`config.mk`:
```
export PLATFORM = asap7
export DESIGN_NAME = ifetch
export DESIGN_NICKNAME = d
export VERILOG_FILES = /design/src/rtl/ifetch_pkg.sv /design/src/rtl/ifetch_inst_queue.sv /design/src/rtl/ifetch.sv
export SDC_FILE = /design/constraint.sdc
export NUM_CORES = 1
export LEC_CHECK = 0
export BUFFER_PORTS_ARGS = -buffer_cell BUFx2_ASAP7_75t_R
export CAP_MARGIN = 25
export CORE_MARGIN = 1.2
export CORE_UTILIZATION = 25
export CORNER = WC
export DETAILED_ROUTE_END_ITERATION = 8
export PLACE_DENSITY = 0.43
export SYNTH_ARGS = -nofsm -noshare
export SYNTH_HDL_FRONTEND = slang
export SYNTH_SLANG_ARGS = --single-unit
```
`constraint.sdc`:
```
# times in ps, capacitances in fF
create_clock -name clk_in -period 590 [get_ports clk_in]
set_input_delay 88.5 -clock clk_in [delete_from_list [all_inputs] [get_ports clk_in]]
set_output_delay 88.5 -clock clk_in [all_outputs]
set_load 0.5 [all_outputs]
```
`src/rtl/ifetch_pkg.sv`:
```
// ============================================================================
// Module   : ifetch_pkg
// Purpose  : Shared types and constants for the instruction fetch stage.
// Revision : 1.0
// ============================================================================
`default_nettype none

package ifetch_pkg;

  localparam logic [31:0] DEFAULT_RESET_PC = 32'h0000_0000;
  localparam int          INST_W           = 32;
  localparam int          ADDR_W           = 32;

  typedef enum logic [1:0] {
    ST_IDLE = 2'd0,
    ST_WAIT = 2'd1,
    ST_DROP = 2'd2
  } fetch_state_e;

  typedef struct packed {
    logic [INST_W-1:0] inst;
    logic [ADDR_W-1:0] pc;
  } iq_entry_t;

endpackage

`default_nettype wire

```
`src/rtl/ifetch_inst_queue.sv`:
```
// ============================================================================
// Module   : ifetch_inst_queue
// Purpose  : Circular instruction queue of {inst, pc} with push/pop/flush.
// Revision : 1.0
// ============================================================================
`default_nettype none

module ifetch_inst_queue
  import ifetch_pkg::*;
#(
  parameter int DEPTH_LOG = 2
) (
  input  logic                 clk,
  input  logic                 rst_n,
  input  logic                 push,
  input  iq_entry_t            push_data,
  input  logic                 pop,
  input  logic                 flush,
  output iq_entry_t            head,
  output logic [DEPTH_LOG:0]   count,
  output logic                 full
);

  localparam int DEPTH = 1 << DEPTH_LOG;

  iq_entry_t              mem_q [DEPTH];
  iq_entry_t              mem_d [DEPTH];
  logic [DEPTH_LOG-1:0]   wr_ptr_q, wr_ptr_d;
  logic [DEPTH_LOG-1:0]   rd_ptr_q, rd_ptr_d;
  logic [DEPTH_LOG:0]     count_q, count_d;
  logic                   empty;
  logic                   do_push;
  logic                   do_pop;

  assign empty   = (count_q == '0);
  assign full    = (count_q == (DEPTH_LOG+1)'(DEPTH));
  assign do_pop  = pop & ~empty;
  // A push into a full queue is allowed only when the head leaves in the same cycle.
  assign do_push = push & (~full | do_pop);

  always_comb begin
    mem_d    = mem_q;
    wr_ptr_d = wr_ptr_q;
    rd_ptr_d = rd_ptr_q;
    count_d  = count_q;
    if (flush) begin
      wr_ptr_d = '0;
      rd_ptr_d = '0;
      count_d  = '0;
    end else begin
      if (do_push) begin
        mem_d[wr_ptr_q] = push_data;
        wr_ptr_d        = wr_ptr_q + DEPTH_LOG'(1);
      end
      if (do_pop) begin
        rd_ptr_d = rd_ptr_q + DEPTH_LOG'(1);
      end
      count_d = count_q + (DEPTH_LOG+1)'(do_push) - (DEPTH_LOG+1)'(do_pop);
    end
  end

  always_ff @(posedge clk or negedge rst_n) begin
    if (!rst_n) begin
      for (int i = 0; i < DEPTH; i++) begin
        mem_q[i] <= '0;
      end
      wr_ptr_q <= '0;
      rd_ptr_q <= '0;
      count_q  <= '0;
    end else begin
      mem_q    <= mem_d;
      wr_ptr_q <= wr_ptr_d;
      rd_ptr_q <= rd_ptr_d;
      count_q  <= count_d;
    end
  end

  assign head  = mem_q[rd_ptr_q];
  assign count = count_q;

endmodule

`default_nettype wire

```
`src/rtl/ifetch.sv`:
```
// ============================================================================
// Module   : ifetch
// Purpose  : PC, single-outstanding fetch FSM and redirect handling.
// Revision : 1.0
// ============================================================================
`default_nettype none

module ifetch
  import ifetch_pkg::*;
#(
  parameter int          QDEPTH_LOG = 2,
  parameter logic [31:0] RESET_PC   = DEFAULT_RESET_PC
) (
  input  logic              clk_in,
  input  logic              rst_in,
  input  logic              rdy_in,
  output logic              ic_req_valid,
  output logic [ADDR_W-1:0] ic_req_addr,
  input  logic              ic_req_ready,
  input  logic              ic_resp_valid,
  input  logic [INST_W-1:0] ic_resp_inst,
  input  logic              redirect_valid,
  input  logic [ADDR_W-1:0] redirect_pc,
  output logic              inst_valid,
  output logic [INST_W-1:0] inst_out,
  output logic [ADDR_W-1:0] inst_pc,
  input  logic              inst_ready
);

  fetch_state_e        state_q, state_d;
  logic [ADDR_W-1:0]   pc_q, pc_d;
  logic [ADDR_W-1:0]   req_pc_q, req_pc_d;

  logic                q_push;
  logic                q_pop;
  logic                q_full;
  logic [QDEPTH_LOG:0] q_count;
  iq_entry_t           q_head;
  logic                redirect_fire;
  logic                req_fire;

  assign redirect_fire = redirect_valid & rdy_in;
  // Gated by reset so no request is ever presented while the cache is held in reset.
  assign ic_req_valid  = rst_in & (state_q == ST_IDLE) & rdy_in & ~redirect_valid & ~q_full;
  assign req_fire      = ic_req_valid & ic_req_ready;
  assign ic_req_addr   = pc_q;

  assign inst_valid    = (q_count != '0);
  assign inst_out      = q_head.inst;
  assign inst_pc       = q_head.pc;
  assign q_pop         = inst_valid & inst_ready & rdy_in & ~redirect_valid;

  always_comb begin
    state_d  = state_q;
    pc_d     = pc_q;
    req_pc_d = req_pc_q;
    q_push   = 1'b0;
    if (redirect_fire) begin
      pc_d = redirect_pc;
      // A response landing with the redirect retires the outstanding request.
      case (state_q)
        ST_WAIT, ST_DROP: state_d = ic_resp_valid ? ST_IDLE : ST_DROP;
        default:          state_d = ST_IDLE;
      endcase
    end else begin
      if (req_fire) begin
        req_pc_d = pc_q;
        pc_d     = pc_q + 32'd4;
        state_d  = ST_WAIT;
      end
      if (ic_resp_valid) begin
        case (state_q)
          ST_WAIT: begin
            q_push  = 1'b1;
            state_d = ST_IDLE;
          end
          ST_DROP: state_d = ST_IDLE;
          default: ;
        endcase
      end
    end
  end

  always_ff @(posedge clk_in or negedge rst_in) begin
    if (!rst_in) begin
      state_q  <= ST_IDLE;
      pc_q     <= RESET_PC;
      req_pc_q <= '0;
    end else begin
      state_q  <= state_d;
      pc_q     <= pc_d;
      req_pc_q <= req_pc_d;
    end
  end

  ifetch_inst_queue #(
    .DEPTH_LOG (QDEPTH_LOG)
  ) u_queue (
    .clk       (clk_in),
    .rst_n     (rst_in),
    .push      (q_push),
    .push_data ('{inst: ic_resp_inst, pc: req_pc_q}),
    .pop       (q_pop),
    .flush     (redirect_fire),
    .head      (q_head),
    .count     (q_count),
    .full      (q_full)
  );

endmodule

`default_nettype wire

```
`asap7_excerpts/config.mk`:
```
# Excerpt of asap7/config.mk
# A value set with ?= is a default, which the design's own settings replace.
export DONT_USE_CELLS          = *x1p*_ASAP7* *xp*_ASAP7*
export DONT_USE_CELLS          += SDF* ICG*
export PLACE_DENSITY ?= 0.60
export MIN_ROUTING_LAYER       ?= M2
export MIN_CLK_ROUTING_LAYER   ?= M4
export MAX_ROUTING_LAYER       ?= M7
```
`asap7_excerpts/tech.lef`:
```
# Excerpt of asap7/lef/asap7_tech_1x_201209.lef
LAYER M1
  TYPE ROUTING ;
  DIRECTION VERTICAL ;
  PITCH 0.036 ;
  WIDTH 0.018 ;
END M1
LAYER M2
  TYPE ROUTING ;
  DIRECTION HORIZONTAL ;
  WIDTH 0.018 ;
  PITCH 0.045 0.036 ;
END M2
LAYER M3
  TYPE ROUTING ;
  DIRECTION VERTICAL ;
  PITCH 0.036 ;
  WIDTH 0.018 ;
END M3
LAYER M4
  TYPE ROUTING ;
  DIRECTION HORIZONTAL ;
  PITCH 0.048 ;
  WIDTH 0.024 ;
END M4
LAYER M5
  TYPE ROUTING ;
  DIRECTION VERTICAL ;
  PITCH 0.048 ;
  WIDTH 0.024 ;
END M5
LAYER M6
  TYPE ROUTING ;
  DIRECTION HORIZONTAL ;
  PITCH 0.064 ;
  WIDTH 0.032 ;
END M6
LAYER M7
  TYPE ROUTING ;
  DIRECTION VERTICAL ;
  PITCH 0.064 ;
  WIDTH 0.032 ;
  TYPE ROUTING ;
  DIRECTION VERTICAL ;
END M7
# Excerpt of asap7/lef/asap7sc7p5t_28_R_1x_220121a.lef
SITE asap7sc7p5t
  CLASS CORE ;
  SIZE 0.054 BY 0.270 ;
END asap7sc7p5t
```
`asap7_excerpts/setRC.tcl`:
```
# Excerpt of asap7/setRC.tcl
# kohm/um and fF/um, for estimates until the routed wires are extracted.
set_layer_rc -layer M2 -resistance 4.62311E-02 -capacitance 1.84542E-01
set_layer_rc -layer M3 -resistance 3.63251E-02 -capacitance 1.53955E-01
set_layer_rc -layer M4 -resistance 2.03083E-02 -capacitance 1.89434E-01
set_layer_rc -layer M5 -resistance 1.93005E-02 -capacitance 1.71593E-01
set_layer_rc -layer M6 -resistance 1.18619E-02 -capacitance 1.76146E-01
set_layer_rc -layer M7 -resistance 1.25311E-02 -capacitance 1.47030E-01
set_wire_rc -signal -resistance 3.23151E-02 -capacitance 1.73323E-01
set_wire_rc -clock -resistance 5.13971E-02 -capacitance 1.44549E-01
```
`asap7_excerpts/cells.lib`:
```
/* An excerpt, not the whole library; the values are those that the flow read. It holds, for a
   selection of cell families, the type with the most total area after synthesis (run 1). It also
   covers part of the worst setup path after layout (run 1). Some of that path's arcs have their
   delay table, with only the index points near the path's slews and loads. Where several tables fit
   an arc's edges, the slowest sets its delay; tables that set no delay on this path are left out.
   Units and nominal conditions, the same in each file, are given once. Everything else is left out.
   */
/* asap7/lib/NLDM/asap7sc7p5t_AO_RVT_SS_nldm_211120.lib.gz */
library (asap7sc7p5t_AO_RVT_SS_nldm_211120) {
  delay_model : table_lookup;
  capacitive_load_unit (1,ff);
  leakage_power_unit : "1pW";
  time_unit : "1ps";
  voltage_unit : "1V";
  input_threshold_pct_fall : 50;
  input_threshold_pct_rise : 50;
  nom_temperature : 100;
  nom_voltage : 0.63;
  output_threshold_pct_fall : 50;
  output_threshold_pct_rise : 50;
  slew_lower_threshold_pct_fall : 10;
  slew_lower_threshold_pct_rise : 10;
  slew_upper_threshold_pct_fall : 90;
  slew_upper_threshold_pct_rise : 90;
  operating_conditions (PVT_0P63V_100C) {
    process : 1;
    temperature : 100;
    voltage : 0.63;
  }
  lu_table_template (delay_template_7x7_x1) {
    variable_1 : input_net_transition;
    variable_2 : total_output_net_capacitance;
  }
  cell (AO21x1_ASAP7_75t_R) {
    area : 0.08748;
    leakage_power () {
      value : 1595.57;
    }
    pin (Y) {
      direction : output;
      function : "(A1 * A2) + (B)";
      max_capacitance : 46.08;
      timing () {
        related_pin : "B";
        timing_sense : positive_unate;
        timing_type : combinational;
        when : "(!A1 * A2)";
        cell_fall (delay_template_7x7_x1) {
          index_1 ("5, 10, 20");
          index_2 ("0.72, 1.44, 2.88");
          values ( \
            "31.2939, 35.9284, 43.8623", \
            "32.5565, 37.1781, 45.1118", \
            "34.9007, 39.5338, 47.4676" \
          );
        }
      }
    }
    pin (A1) {
      direction : input;
      capacitance : 0.514506;
      rise_capacitance : 0.514506;
      fall_capacitance : 0.50706;
    }
    pin (A2) {
      direction : input;
      capacitance : 0.528252;
      rise_capacitance : 0.528014;
      fall_capacitance : 0.528252;
    }
    pin (B) {
      direction : input;
      capacitance : 0.529141;
      rise_capacitance : 0.525341;
      fall_capacitance : 0.529141;
    }
  }
}
/* asap7/lib/NLDM/asap7sc7p5t_INVBUF_RVT_SS_nldm_220122.lib.gz */
library (asap7sc7p5t_INVBUF_RVT_SS_nldm_211120) {
  lu_table_template (delay_template_7x7_x1) {
    variable_1 : input_net_transition;
    variable_2 : total_output_net_capacitance;
  }
  cell (BUFx2_ASAP7_75t_R) {
    area : 0.0729;
    leakage_power () {
      value : 1885.9;
    }
    pin (Y) {
      direction : output;
      function : "A";
      max_capacitance : 92.16;
    }
    pin (A) {
      direction : input;
      capacitance : 0.5065;
      rise_capacitance : 0.5065;
      fall_capacitance : 0.506375;
    }
  }
  cell (BUFx8_ASAP7_75t_R) {
    area : 0.17496;
    pin (Y) {
      direction : output;
      function : "A";
      max_capacitance : 368.64;
      timing () {
        related_pin : "A";
        timing_sense : positive_unate;
        timing_type : combinational;
        cell_fall (delay_template_7x7_x1) {
          index_1 ("20, 40, 80");
          index_2 ("11.52, 23.04, 46.08");
          values ( \
            "48.2146, 57.1149, 72.5355", \
            "55.6895, 64.5821, 80.0298", \
            "69.452, 78.348, 93.827" \
          );
        }
      }
    }
    pin (A) {
      direction : input;
      capacitance : 0.795801;
      rise_capacitance : 0.795801;
      fall_capacitance : 0.795226;
    }
  }
}
/* asap7/lib/NLDM/asap7sc7p5t_OA_RVT_SS_nldm_211120.lib.gz */
library (asap7sc7p5t_OA_RVT_SS_nldm_211120) {
  lu_table_template (delay_template_7x7_x1) {
    variable_1 : input_net_transition;
    variable_2 : total_output_net_capacitance;
  }
  cell (OA211x2_ASAP7_75t_R) {
    area : 0.11664;
    pin (Y) {
      direction : output;
      function : "(A1 * B * C) + (A2 * B * C)";
      max_capacitance : 92.16;
      timing () {
        related_pin : "A1";
        timing_sense : positive_unate;
        timing_type : combinational;
        cell_fall (delay_template_7x7_x1) {
          index_1 ("20, 40");
          index_2 ("1.44, 2.88");
          values ( \
            "52.2261, 58.3237", \
            "56.8861, 62.9885" \
          );
        }
      }
    }
    pin (A1) {
      direction : input;
      capacitance : 0.452518;
      rise_capacitance : 0.450054;
      fall_capacitance : 0.452518;
    }
    pin (A2) {
      direction : input;
      capacitance : 0.481403;
      rise_capacitance : 0.481403;
      fall_capacitance : 0.480953;
    }
    pin (B) {
      direction : input;
      capacitance : 0.364942;
      rise_capacitance : 0.364942;
      fall_capacitance : 0.359935;
    }
    pin (C) {
      direction : input;
      capacitance : 0.375156;
      rise_capacitance : 0.375156;
      fall_capacitance : 0.368269;
    }
  }
}
/* asap7/lib/NLDM/asap7sc7p5t_SEQ_RVT_SS_nldm_220123.lib */
library (asap7sc7p5t_SEQ_RVT_SS_nldm_220123) {
  lu_table_template (delay_template_7x7) {
    variable_1 : input_net_transition;
    variable_2 : total_output_net_capacitance;
  }
  cell (DFFASRHQNx1_ASAP7_75t_R) {
    area : 0.37908;
    leakage_power () {
      value : 4004.39;
    }
    pin (QN) {
      direction : output;
      function : "IQN";
      max_capacitance : 46.08;
      timing () {
        related_pin : "CLK";
        timing_sense : non_unate;
        timing_type : rising_edge;
        cell_fall (delay_template_7x7) {
          index_1 ("20, 40");
          index_2 ("1.44, 2.88");
          values ( \
            "95.2297, 109.433", \
            "102.134, 116.347" \
          );
        }
      }
    }
    pin (CLK) {
      direction : input;
      capacitance : 0.433982;
      rise_capacitance : 0.433982;
      fall_capacitance : 0.433396;
    }
    pin (D) {
      direction : input;
      capacitance : 0.527811;
      rise_capacitance : 0.527811;
      fall_capacitance : 0.521693;
    }
    pin (RESETN) {
      direction : input;
      capacitance : 0.704025;
      rise_capacitance : 0.704025;
      fall_capacitance : 0.701066;
    }
    pin (SETN) {
      direction : input;
      capacitance : 1.02641;
      rise_capacitance : 1.02641;
      fall_capacitance : 1.0259;
    }
    ff (IQN,IQNN) {
      clear : "!SETN";
      clocked_on : "CLK";
      next_state : "!D";
      preset : "!RESETN";
    }
  }
}
/* asap7/lib/NLDM/asap7sc7p5t_SIMPLE_RVT_SS_nldm_211120.lib.gz */
library (asap7sc7p5t_SIMPLE_RVT_SS_nldm_211120) {
  cell (AND3x1_ASAP7_75t_R) {
    area : 0.08748;
    leakage_power () {
      value : 1507.8;
    }
    pin (Y) {
      direction : output;
      function : "(A * B * C)";
      max_capacitance : 46.08;
    }
    pin (A) {
      direction : input;
      capacitance : 0.548668;
      rise_capacitance : 0.547046;
      fall_capacitance : 0.548668;
    }
    pin (B) {
      direction : input;
      capacitance : 0.511133;
      rise_capacitance : 0.511133;
      fall_capacitance : 0.501984;
    }
    pin (C) {
      direction : input;
      capacitance : 0.510343;
      rise_capacitance : 0.510343;
      fall_capacitance : 0.499426;
    }
  }
}
```
Word level (Yosys, flattened, before mapping):

Index checks and enable logic that the tools add are counted.

* bits in registers: 329
* output and inout bits: 98
* logic and storage cells: 75

* add/subtract/negate cells: 5
* $lt $le $gt $ge: 3
* eq/ne operators: 3
* multiplexer cells: 22
* bitwise gates (word level): 18
* reductions and logical operators: 10

Operator list (number)
* $bwmux 256: 1
* $mux 64: 3
* $bmux 64 s2: 1
* $demux 64 s2: 1
* $mux 32: 2
* $add 32x3->32 const B: 1
* $mux 2: 10
* $and 1x1->1: 11
* $ge 3x3->1 const B: 2
* $not 2->3: 2
* $reduce_bool 2->1: 3
* $add 2x1->2 const B: 2
* $not 1->1: 4
* $reduce_and 2->1: 2
* $add 3x1->3: 1
* $eq 3x3->1 const B: 1
* $logic_not 3->1: 1
* $lt 3x1->1 const B: 1
* $mux 1: 3
* $mux 3: 1
* $reduce_bool 3->1: 1
* $sub 3x1->3: 1
* $eq 2x1->1 const B: 1
* $eq 2x2->1 const B: 1
* other kinds (4): 4

Depth between registers and ports, before layout:

Gate-level depths: netlist (run 1).

* depth after elaboration: 10
* mapped depth: 9

By module:

Synthesis (run 1) repeated with hierarchy kept, for this count alone.

* cell total of the unflattened synthesis: 1959
* area total of the unflattened synthesis: 268.170 um2

By module, submodules not included
* ifetch_inst_queue: times used 1, cells an instance 1554, area each 213.612 um2, seq. area each 99.698 um2
* ifetch: times used 1, cells an instance 405, area each 54.558 um2, seq. area each 25.019 um2

Least setup slack after synthesis (run 1):

No wires, ideal clock.

* kind: register to register
* start point: register u_queue.count_q[2], in the netlist u_queue.count[2]
* end point: register u_queue.count_q[2], in the netlist u_queue.count[2]
* arrival time: 456.5 ps
* required time: 554.5 ps
* setup slack: 98.1 ps
* cell stages (with the launch flop): 9
* path through: DFFASRHQNx1 -> NAND3x1 -> AND5x1 -> AO21x1 -> NAND2x1 -> FAx1 -> XNOR2x2 -> XNOR2x2 -> NOR2x1

* longest elaborated chain between the ends: 10
* elaborated cells between the ends (all ways): 14
* classes of those cells: add/sub (2); eq/ne (1); mux (1); bitwise (8); reduce/logical (2)

Ends and longest elaborated chain
* start, declared: RTL line ifetch_inst_queue.sv:30 `logic [DEPTH_LOG:0] count_q, count_d;`
* start signal, assigned: RTL line ifetch_inst_queue.sv:74 `count_q <= count_d;`
* $reduce_bool 3->1 (*): RTL line ifetch.sv:48 `assign inst_valid = (q_count != '0);`
* net inst_valid: RTL line ifetch.sv:24 `output logic inst_valid,`
* $and 1x1->1 (*) (3 in a row): RTL line ifetch.sv:51 `assign q_pop = inst_valid & inst_ready & rdy_in & ~redirect_valid;`
* $and 1x1->1 (*): RTL line ifetch_inst_queue.sv:37 `assign do_pop = pop & ~empty;`
* $or 1x1->1: RTL line ifetch_inst_queue.sv:39 `assign do_push = push & (~full | do_pop);`
* $and 1x1->1: RTL line ifetch_inst_queue.sv:39
* $add 3x1->3: RTL line ifetch_inst_queue.sv:58 `count_d = count_q + (DEPTH_LOG+1)'(do_push) - (DEPTH_LOG+1)'(do_pop);`
* $sub 3x1->3 (*): RTL line ifetch_inst_queue.sv:58
* $mux 3 (*): RTL line ifetch_inst_queue.sv:46 `if (flush) begin`
* net u_queue.count_d[2]: RTL line ifetch_inst_queue.sv:30

Mark *: on every way through the listed nets, which the timed path passes. The rest lies on a longest branch.
A chain may end at the register's enable or synchronous reset.

Worst setup path after layout (run 1):

* start point: register u_queue.rd_ptr_q[1]
* end point: output inst_out[2]

* longest elaborated chain between the ends: 4

Ends and longest elaborated chain
* start, declared: RTL line ifetch_inst_queue.sv:29 `logic [DEPTH_LOG-1:0] rd_ptr_q, rd_ptr_d;`
* start signal, assigned: RTL line ifetch_inst_queue.sv:73 `rd_ptr_q <= rd_ptr_d;`
* $not 2->3 (not written as such): RTL line ifetch_inst_queue.sv:78 `assign head = mem_q[rd_ptr_q];`
* $bmux 64 s2: RTL line ifetch_inst_queue.sv:78
* $mux 64 (not written as such) (2 in a row): RTL line ifetch_inst_queue.sv:78
* end, declared: RTL line ifetch.sv:25 `output logic [INST_W-1:0] inst_out,`

Every way passes these cells. The select of a mux whose other input is x is not followed.

Use of the excerpt's cells after synthesis (run 1):

Cells by type
* DFFASRHQNx1: number 329, area of all instances 124.717 um2
* AO21x1: number 280, area of all instances 24.494 um2
* AND3x1: number 275, area of all instances 24.057 um2
* BUFx2: number 148, area of all instances 10.789 um2
* OA211x2: number 75, area of all instances 8.748 um2
* types not in the excerpt (33): number 703, area of all instances 58.612 um2
* all cells: number 1810, area of all instances 251.418 um2

Worst setup path after layout (run 1), arc by arc:

Extracted parasitics: loads include the wires, and delays are computed at the effective capacitance, not at the whole load.

* kind: register to output
* clock arrival at the launching flip-flop: 134.5 ps

Arc by arc
* DFFASRHQNx1: arc CLK -> QN, edges rise -> fall, wire delay to the input 0.0 ps, input transition 21.8 ps, output load 2.46 fF, arc delay 105.7 ps, arrival at the output 240.2 ps
* BUFx6f: arc A -> Y, edges fall -> fall, wire delay to the input 0.3 ps, input transition 56.3 ps, output load 8.12 fF, arc delay 45.1 ps, arrival at the output 285.6 ps
* BUFx12f: arc A -> Y, edges fall -> fall, wire delay to the input 0.4 ps, input transition 23.4 ps, output load 13.50 fF, arc delay 32.2 ps, arrival at the output 318.3 ps
* BUFx8: arc A -> Y, edges fall -> fall, wire delay to the input 6.4 ps, input transition 29.4 ps, output load 12.46 fF, arc delay 51.9 ps, arrival at the output 376.5 ps
* OA211x2: arc A1 -> Y, edges fall -> fall, wire delay to the input 1.0 ps, input transition 30.0 ps, output load 0.57 fF, arc delay 50.9 ps, arrival at the output 428.4 ps
* AO21x1: arc B -> Y, edges fall -> fall, wire delay to the input 0.0 ps, input transition 19.9 ps, output load 1.02 fF, arc delay 36.8 ps, arrival at the output 465.2 ps
* BUFx2: arc A -> Y, edges fall -> fall, wire delay to the input 0.1 ps, input transition 22.1 ps, output load 0.69 fF, arc delay 31.2 ps, arrival at the output 496.6 ps

* arrival time: 496.6 ps
* required time: 501.5 ps
* setup slack: 4.9 ps

==> key figures, run 1 <==
Run status
  • Run status: finished clean

Power
  • Leakage Power: 3150 nW
  • Worst IR Drop VDD: 2160 uV
  • Power per cell area: 5750 mW/mm2
  • Total design power: 1.72 mW

Clock network
  • Clock latency on the worst-skew pair: 136 ps
  • CTS tree: done
  • CTS root buffer: BUFx8_ASAP7_75t_R
  • TritonCTS Buffers: 23
  • Total number of clock tree sinks: 329
  • Worst-case clock buffer depth: 3
  • # H-tree levels: 1
  • Clock slew at the register clock pins of the worst setup and hold paths: 23 ps

Timing
  • Worst slack on hold paths: 8.85 ps
  • Final-report hold violation count: 0
  • Worst clock skew: 14.7 ps
  • Max Clock Freq: 1710 MHz
  • Setup repair after global routing missed its margin: yes
  • Count of final max-slew check failures: 0
  • Shortest clock period the worst path allows after layout: 585 ps
  • Setup slack of the critical path after layout: 4.88 ps
  • Final critical-path share of the clock period: 99.2%
  • Final setup fails: 0
  • Worst relative slew slack: 29.3%
  • Fin Setup TNS: 0 ps
  • Worst slew pin tran: 226 ps

Logic synthesis
  • Yosys Warn Count: 1
  • Share of Yosys cell area claimed by the top area cell type: 49.6%
  • Largest cells by area after synthesis: DFFASRHQNx1_ASAP7_75t_R (50%), AO21x1_ASAP7_75t_R (9.7%), AND3x1_ASAP7_75t_R (9.6%)
  • Number of register bits inferred by synthesis: 329
  • Most instantiated library cell after synthesis: DFFASRHQNx1_ASAP7_75t_R
  • Avg Inst Size Synth: 0.139 um2
  • Most used flip-flop cell after synthesis: DFFASRHQNx1_ASAP7_75t_R
  • Most frequent cells after synthesis: DFFASRHQNx1_ASAP7_75t_R (329), AO21x1_ASAP7_75t_R (280), AND3x1_ASAP7_75t_R (275)
  • Sequential element share of the synthesized area: 49.6%
  • Distinct cell type count of the synthesized netlist: 38
  • Ys async rst share: 100%
  • Synth Cell Area: 251 um2
  • Cells after synthesis: 1810
  • Area leader, netlist: DFFASRHQNx1_ASAP7_75t_R

GRT
  • Maximum number of pins on one net before global-route repair: 72
  • Total global routing track utilization: 7.06%
  • Grt total ovfl: 0
  • Vias in the first global route: 16500
  • Top Usage Layer GRT: M2
  • M4 demand-to-capacity share in global routing: 1.88%
  • Fraction of M2 tracks used by global routing: 18.3%
  • GR Layer Usage M3: 13.6%
  • Global-route wire length before repair: 10.3 mm

Detailed routing
  • Detail Route Antenna Nets: 0
  • Vias after detailed routing: 19000
  • Detail Route M3 WL: 3.40 mm
  • M4 wire length: 627 um
  • Starting DRT DRC Count: 417
  • DRC: 0
  • Sum of routed wire segments on M2: 3.17 mm
  • Post-DR wirelength/cell: 2.83 um
  • Average via count per standard cell: 7.34
  • Number of detailed-routing iterations run before antenna repair: 4
  • Aggregate routed wire length: 7.34 mm

Floorplan
  • Total die area: 0.00116 mm2
  • Die outline height: 34.1 um
  • Die Wd: 34.1 um
  • Starting density of the core: 25.4%
  • I/O pin cnt: 169
  • Area of the core: 991 um2
  • Number of rows in the core area: 116

Critical path
  • Arrival time at the worst endpoint: 497 ps
  • Data required time of the worst path: 501 ps
  • Type of element capturing the critical path: output port
  • Crit path kind: flop to output port
  • Delay of the slowest critical-path stage: 106 ps
  • Startpoint Class: flop
  • Ordered list of cells on the worst path: BUFx6f, BUFx12f, BUFx8, OA211x2, AO21x1, BUFx2
  • Worst path slowest cell: DFFASRHQNx1_ASAP7_75t_R
  • Critical-path maximum fanout: 10

Final layout
  • Fraction of layout instances using a drive strength above 1: 20.3%
  • Util after Layout: 30.1%
  • Antenna diode instance count: 0
  • Area Overhead vs Synth: 18.8%
  • Number of nets in the final layout: 2359
  • Filler cells: 4627

Placed design
  • Setup Slack @ Placement: 62.8 ps
  • # port buffers: 168
  • GPL Wtd Cong: 0.541
  • Post-DP HPWL: 4.35 mm

Hold path
  • Path class of the lowest-slack min-delay path: input pin to flop

Flow run
  • MaxCap Viol Count: 0
cell type report:
| class | instances | area, um2 | share of cell area [%] |
|---|---|---|---|
| timing repair buffer | 276 | 25.5 | 8.53 |
| sequential | 329 | 125 | 41.7 |
| tie | 329 | 14.4 | 4.82 |
| clock buffer | 36 | 9.23 | 3.09 |
| clock inverter | 5 | 0.729 | 0.244 |
| multi-input combinational | 1083 | 105 | 35.1 |
| tap | 291 | 8.49 | 2.84 |
| inverter | 244 | 10.8 | 3.61 |
| timing repair inverter | 1 | 0.0583 | 0.0195 |
state kept, by name, summed over array words and instances (netlist names):
name	cells
u_queue.mem_q	256
ic_req_addr	32
req_pc_q	32
u_queue.count	3
state_q	2
u_queue.rd_ptr_q	2
u_queue.wr_ptr_q	2
layout by cell type (no fill, tap or decap), types with 3 or more instances in the layout:
cell,instances
DFFASRHQNx1_ASAP7_75t_R,329
TIEHIx1_ASAP7_75t_R,329
AO21x1_ASAP7_75t_R,279
AND3x1_ASAP7_75t_R,275
INVx1_ASAP7_75t_R,242
BUFx2_ASAP7_75t_R,200
AOI21x1_ASAP7_75t_R,136
NAND2x1_ASAP7_75t_R,99
NOR2x1_ASAP7_75t_R,76
OA211x2_ASAP7_75t_R,75
OA21x2_ASAP7_75t_R,36
BUFx3_ASAP7_75t_R,27
BUFx16f_ASAP7_75t_R,22
OR3x1_ASAP7_75t_R,19
BUFx6f_ASAP7_75t_R,18
BUFx8_ASAP7_75t_R,13
AO221x1_ASAP7_75t_R,11
AND2x2_ASAP7_75t_R,10
BUFx12f_ASAP7_75t_R,10
BUFx5_ASAP7_75t_R,10
AO32x1_ASAP7_75t_R,9
OR4x1_ASAP7_75t_R,8
OR2x2_ASAP7_75t_R,8
BUFx10_ASAP7_75t_R,7
XNOR2x2_ASAP7_75t_R,5
OR5x1_ASAP7_75t_R,5
BUFx4f_ASAP7_75t_R,5
AND4x1_ASAP7_75t_R,4
OAI21x1_ASAP7_75t_R,3
NOR3x1_ASAP7_75t_R,3
AND5x1_ASAP7_75t_R,3
worst paths after layout:
check,endpoint,cells after the start,startpoint,slack (ps)
setup / recovery,inst_out[2],6,u_queue.rd_ptr_q[1]$_DFFE_PN0P_,5
hold / removal,ic_req_addr[19]$_DFFE_PN0P_,4,redirect_pc[19],9
setup reg to reg,ic_req_addr[31]$_DFFE_PN0P_,5,ic_req_addr[3]$_DFFE_PN0P_,53
hold reg to reg,u_queue.mem_q[8]$_DFFE_PN0P_,1,u_queue.mem_q[8]$_DFFE_PN0P_,83
max in group asynchronous,req_pc_q[16]$_DFFE_PN0P_,4,rst_in,309
min in group asynchronous,u_queue.mem_q[168]$_DFFE_PN0P_,3,rst_in,26
metrics by stage:
step | std cells | instance area, um2
6_report | 2594 | 299
5_1_grt | 2594 | 299
4_1_cts | 2566 | 294
3_5_place_dp | 2498 | 281
3_3_place_gp | 2498 | 281
2_1_floorplan | 2138 | 266
kinds of logic (layout without fill, tap and decap cells):
| family | after synthesis | count (layout) | share of synthesized area, % |
|---|---|---|---|
| compound gates | 557 | 557 | 22.7 |
| xor+xnor | 8 | 8 | 0.516 |
| fa+ha+maj | 1 | 1 | 0.0812 |
| buf+inv | 397 | 562 | 8.78 |
| flops | 329 | 329 | 49.6 |
| other cells | 1 | 329 | 0.0174 |
| simple gates | 517 | 517 | 18.3 |
power by group:
part,total (mW),leakage (nW),switching [mW],internal (mW)
Combinational,0.572,2130,0.264,0.305
Sequential,0.687,816,0.0975,0.589
Clock,0.458,204,0.198,0.259
worst max-delay path: cells and delay by family (launching register included):
kind                   cells  cell delay, ps
buffers and inverters      4             160
AO/OA/AOI/OAI              2              88
flip-flops                 1             106
timing repair:
| action | 4_1_cts | 5_1_grt |
|---|---|---|
| pin swaps | 0 | 1 |
| hold endpoints to repair | 33 | 2 |
| gates cloned | 1 | 15 |
| gates resized for setup | 19 | 60 |
| endpoints found under the setup margin | 63 | 61 |
| setup buffers | 3 | 11 |
| hold buffers | 23 | 2 |
routing by layer:
layer	up-vias	part of all wire, %
M7	-	0
M6	0	0.22
M5	4	1.5
M4	109	8.5
M3	1029	46
M2	11200	43
M1	6702	-
(Power assumes the default switching activity.)
==> inputs of run 2 (changes only) <==
- CORE_ASPECT_RATIO: unset -> 1.75
==> key figures, run 2 (same netlist as run 1, synthesis figures left out) <==
Critical path
  • Crit path kind: flop to output port
  • Critical-path maximum fanout: 11 (+1)
  • Arrival time at the worst endpoint: 487 ps (-10 ps)
  • Delay of the slowest critical-path stage: 99 ps (-7 ps)
  • Type of element capturing the critical path: output port
  • Data required time of the worst path: 501 ps (about the same)
  • Worst path slowest cell: DFFASRHQNx1_ASAP7_75t_R
  • Startpoint Class: flop
  • Ordered list of cells on the worst path: BUFx10, BUFx4f, NAND2x1, OA211x2, AO21x1, BUFx2
  • R2R cell count: 5 (unchanged)

Timing
  • Setup repair after global routing missed its margin: yes
  • Worst slew pin tran: 281 ps (+54.7 ps)
  • Worst clock skew: 12.4 ps (-2.25 ps)
  • Final setup fails: 0 (unchanged)
  • Final-report hold violation count: 0 (unchanged)
  • Worst relative slew slack: 12.2% (-17 points)
  • Setup slack of the critical path after layout: 15.0 ps (+10.1 ps)
  • Fin Setup TNS: 0 ps (unchanged)
  • Count of final max-slew check failures: 0 (unchanged)
  • Max Clock Freq: 1740 MHz (+1.8%)
  • Final critical-path share of the clock period: 97.5% (-1.7 points)
  • Shortest clock period the worst path allows after layout: 575 ps (-10.1 ps)

GRT
  • Global-route wire length before repair: 10.3 mm (-0.16%)
  • Vias in the first global route: 17100 (+3.1%)
  • Grt total ovfl: 0 (unchanged)
  • Total global routing track utilization: 6.94% (-0.13 points)
  • Maximum number of pins on one net before global-route repair: 79 (+9.7%)

Detailed routing
  • DRC: 0 (unchanged)
  • Post-DR wirelength/cell: 2.66 um (-5.8%)
  • Average via count per standard cell: 7.13 (-2.9%)
  • Starting DRT DRC Count: 306 (-27%)
  • Aggregate routed wire length: 6.90 mm (-6.0%)
  • Vias after detailed routing: 18500 (-3.0%)
  • Detail Route Antenna Nets: 0 (unchanged)
  • Number of detailed-routing iterations run before antenna repair: 5 (+1)

Power
  • Worst IR Drop VDD: 1750 uV (-19%)
  • Total design power: 1.66 mW (-3.4%)
  • Leakage Power: 3020 nW (-4.2%)
  • Power per cell area: 5630 mW/mm2 (-2.0%)

Floorplan
  • Number of rows in the core area: 154 (+33%)
  • Die Wd: 26.4 um (-23%)
  • Starting density of the core: 25.3% (-0.091 points)
  • I/O pin cnt: 169 (unchanged)
  • Die outline height: 44.4 um (+30%)
  • Total die area: 0.00117 mm2 (+0.51%)
  • Area of the core: 995 um2 (+0.36%)

Final layout
  • Area Overhead vs Synth: 17.1%
  • Number of nets in the final layout: 2339 (-0.85%)
  • Area occupied by registers: 125 um2 (unchanged)
  • Top reg by flops: u_queue.mem_q
  • Count of non-filler cells in the finished layout: 2589 (-0.19%)
  • Highest-count cells in the layout ignoring fill and taps: DFFASRHQNx1_ASAP7_75t_R (329), TIEHIx1_ASAP7_75t_R (329), AO21x1_ASAP7_75t_R (280), AND3x1_ASAP7_75t_R (275), INVx1_ASAP7_75t_R (242)
  • Footprint of the multi-input gates: 105 um2 (-0.24%)
  • Fraction of layout instances using a drive strength above 1: 19.4% (-0.90 points)
  • Filler cells: 4622 (-0.11%)
  • Number of flip-flops under the largest register name: 256 (unchanged)
  • Antenna diode instance count: 0 (unchanged)
  • Post-route cell area: 294 um2 (-1.5%)

Clock network
  • CTS root buffer: BUFx8_ASAP7_75t_R
  • TritonCTS Buffers: 20 (-13%)
  • Worst-case clock buffer depth: 3 (unchanged)
  • Clock slew at the register clock pins of the worst setup and hold paths: 24 ps (about the same)
  • # H-tree levels: 1 (unchanged)
  • CTS tree: done
  • Total number of clock tree sinks: 329 (unchanged)
  • Clock latency on the worst-skew pair: 132 ps (-5 ps)

Placed design
  • Standard cell area after detailed placement: 281 um2 (+0.13%)
  • Number of cells after detailed placement: 2514 (+0.64%)
  • Setup Slack @ Placement: 72.6 ps (+9.82 ps)
  • # port buffers: 168 (unchanged)
  • GPL Wtd Cong: 0.528 (-2.4%)
  • Post-DP HPWL: 4.28 mm (-1.5%)

Hold path
  • Number of instances on the worst hold path: 4 (unchanged)
  • Path class of the lowest-slack min-delay path: input pin to flop

Run status
  • Run status: finished clean

Flow run
  • MaxCap Viol Count: 0 (unchanged)
==> run 2: cell types whose count changed in the layout (fill, tap and decap cells not counted), moves of 2 or more <==
cell / before / now
BUFx12f_ASAP7_75t_R: 10 / 3
BUFx16f_ASAP7_75t_R: 22 / 19
BUFx6f_ASAP7_75t_R: 18 / 14
BUFx5_ASAP7_75t_R: 10 / 7
BUFx3_ASAP7_75t_R: 27 / 8
BUFx10_ASAP7_75t_R: 7 / 9
BUFx2_ASAP7_75t_R: 200 / 218
==> run 2: through the flow <==
step	hold WS, ps	utilization [%]
CTS	0.619	29.6
detailed placement	84.3	28.3
global placement	83.4	28.3
finish	10.9	29.6
floorplan	60.3	-
global route	0.150	29.6
==> run 2: timing repair <==
item / in CTS / in global routing
hold buffers: 27 / 2
resized for setup: 29 / 4
cloned: 2 / 1
pin swaps: 0 / 1
setup buffers: 7 / 0
endpoints found under the hold margin: 52 / 2
endpoints found under the setup margin: 62 / 14
==> run 2: where the power goes <==
| group | switching (mW) | internal [mW] | leakage (nW) | total (mW) |
|---|---|---|---|---|
| Combinational | 0.253 | 0.290 | 2020 | 0.545 |
| Clock | 0.187 | 0.242 | 187 | 0.429 |
| Sequential | 0.0943 | 0.589 | 816 | 0.684 |
| Total | 0.534 | 1.12 | 3020 | 1.66 |
==> run 2: layout make-up <==
cell class              count  share of cell area (%)
repair inverters            1                  0.0198
inverters                 244                    3.66
clock inverters             1                  0.0248
flip-flops and latches    329                    42.4
multi-input cells        1083                    35.5
clock buffers              35                    2.99
repair buffers            259                    7.45
tie cells                 329                    4.89
well taps                 308                    3.05
==> run 2: path summary, 6_finish.rpt <==
kind	start	to	slack, ps
worst min-delay path	redirect_pc[3]	ic_req_addr[3]$_DFFE_PN0P_	11
max in group asynchronous	rst_in	req_pc_q[10]$_DFFE_PN0P_	284
worst min register to register	u_queue.mem_q[10]$_DFFE_PN0P_	u_queue.mem_q[10]$_DFFE_PN0P_	83
min in group asynchronous	rst_in	u_queue.mem_q[249]$_DFFE_PN0P_	59
worst max register to register	ic_req_addr[6]$_DFFE_PN0P_	ic_req_addr[31]$_DFFE_PN0P_	63
worst max-delay path	u_queue.rd_ptr_q[1]$_DFFE_PN0P_	inst_pc[4]	15
==> run 2: worst max-delay path: cells and delay by family, from the launching register on <==
kind	cells	cell delay, ps
AOI/OAI and AO/OA	2	95
buffers and inverters	3	134
DFF	1	99
and+or+nand+nor	1	17
==> run 2: routing by layer <==
| layer | global-route usage (%) | routed length [um] | up-vias |
|---|---|---|---|
| M7 | 0 | 0 | - |
| M6 | 0 | 0 | 0 |
| M5 | 1.13 | 128 | 0 |
| M4 | 1.16 | 448 | 80 |
| M3 | 15.3 | 3580 | 843 |
| M2 | 15.8 | 2740 | 10900 |
| M1 | - | - | 6660 |
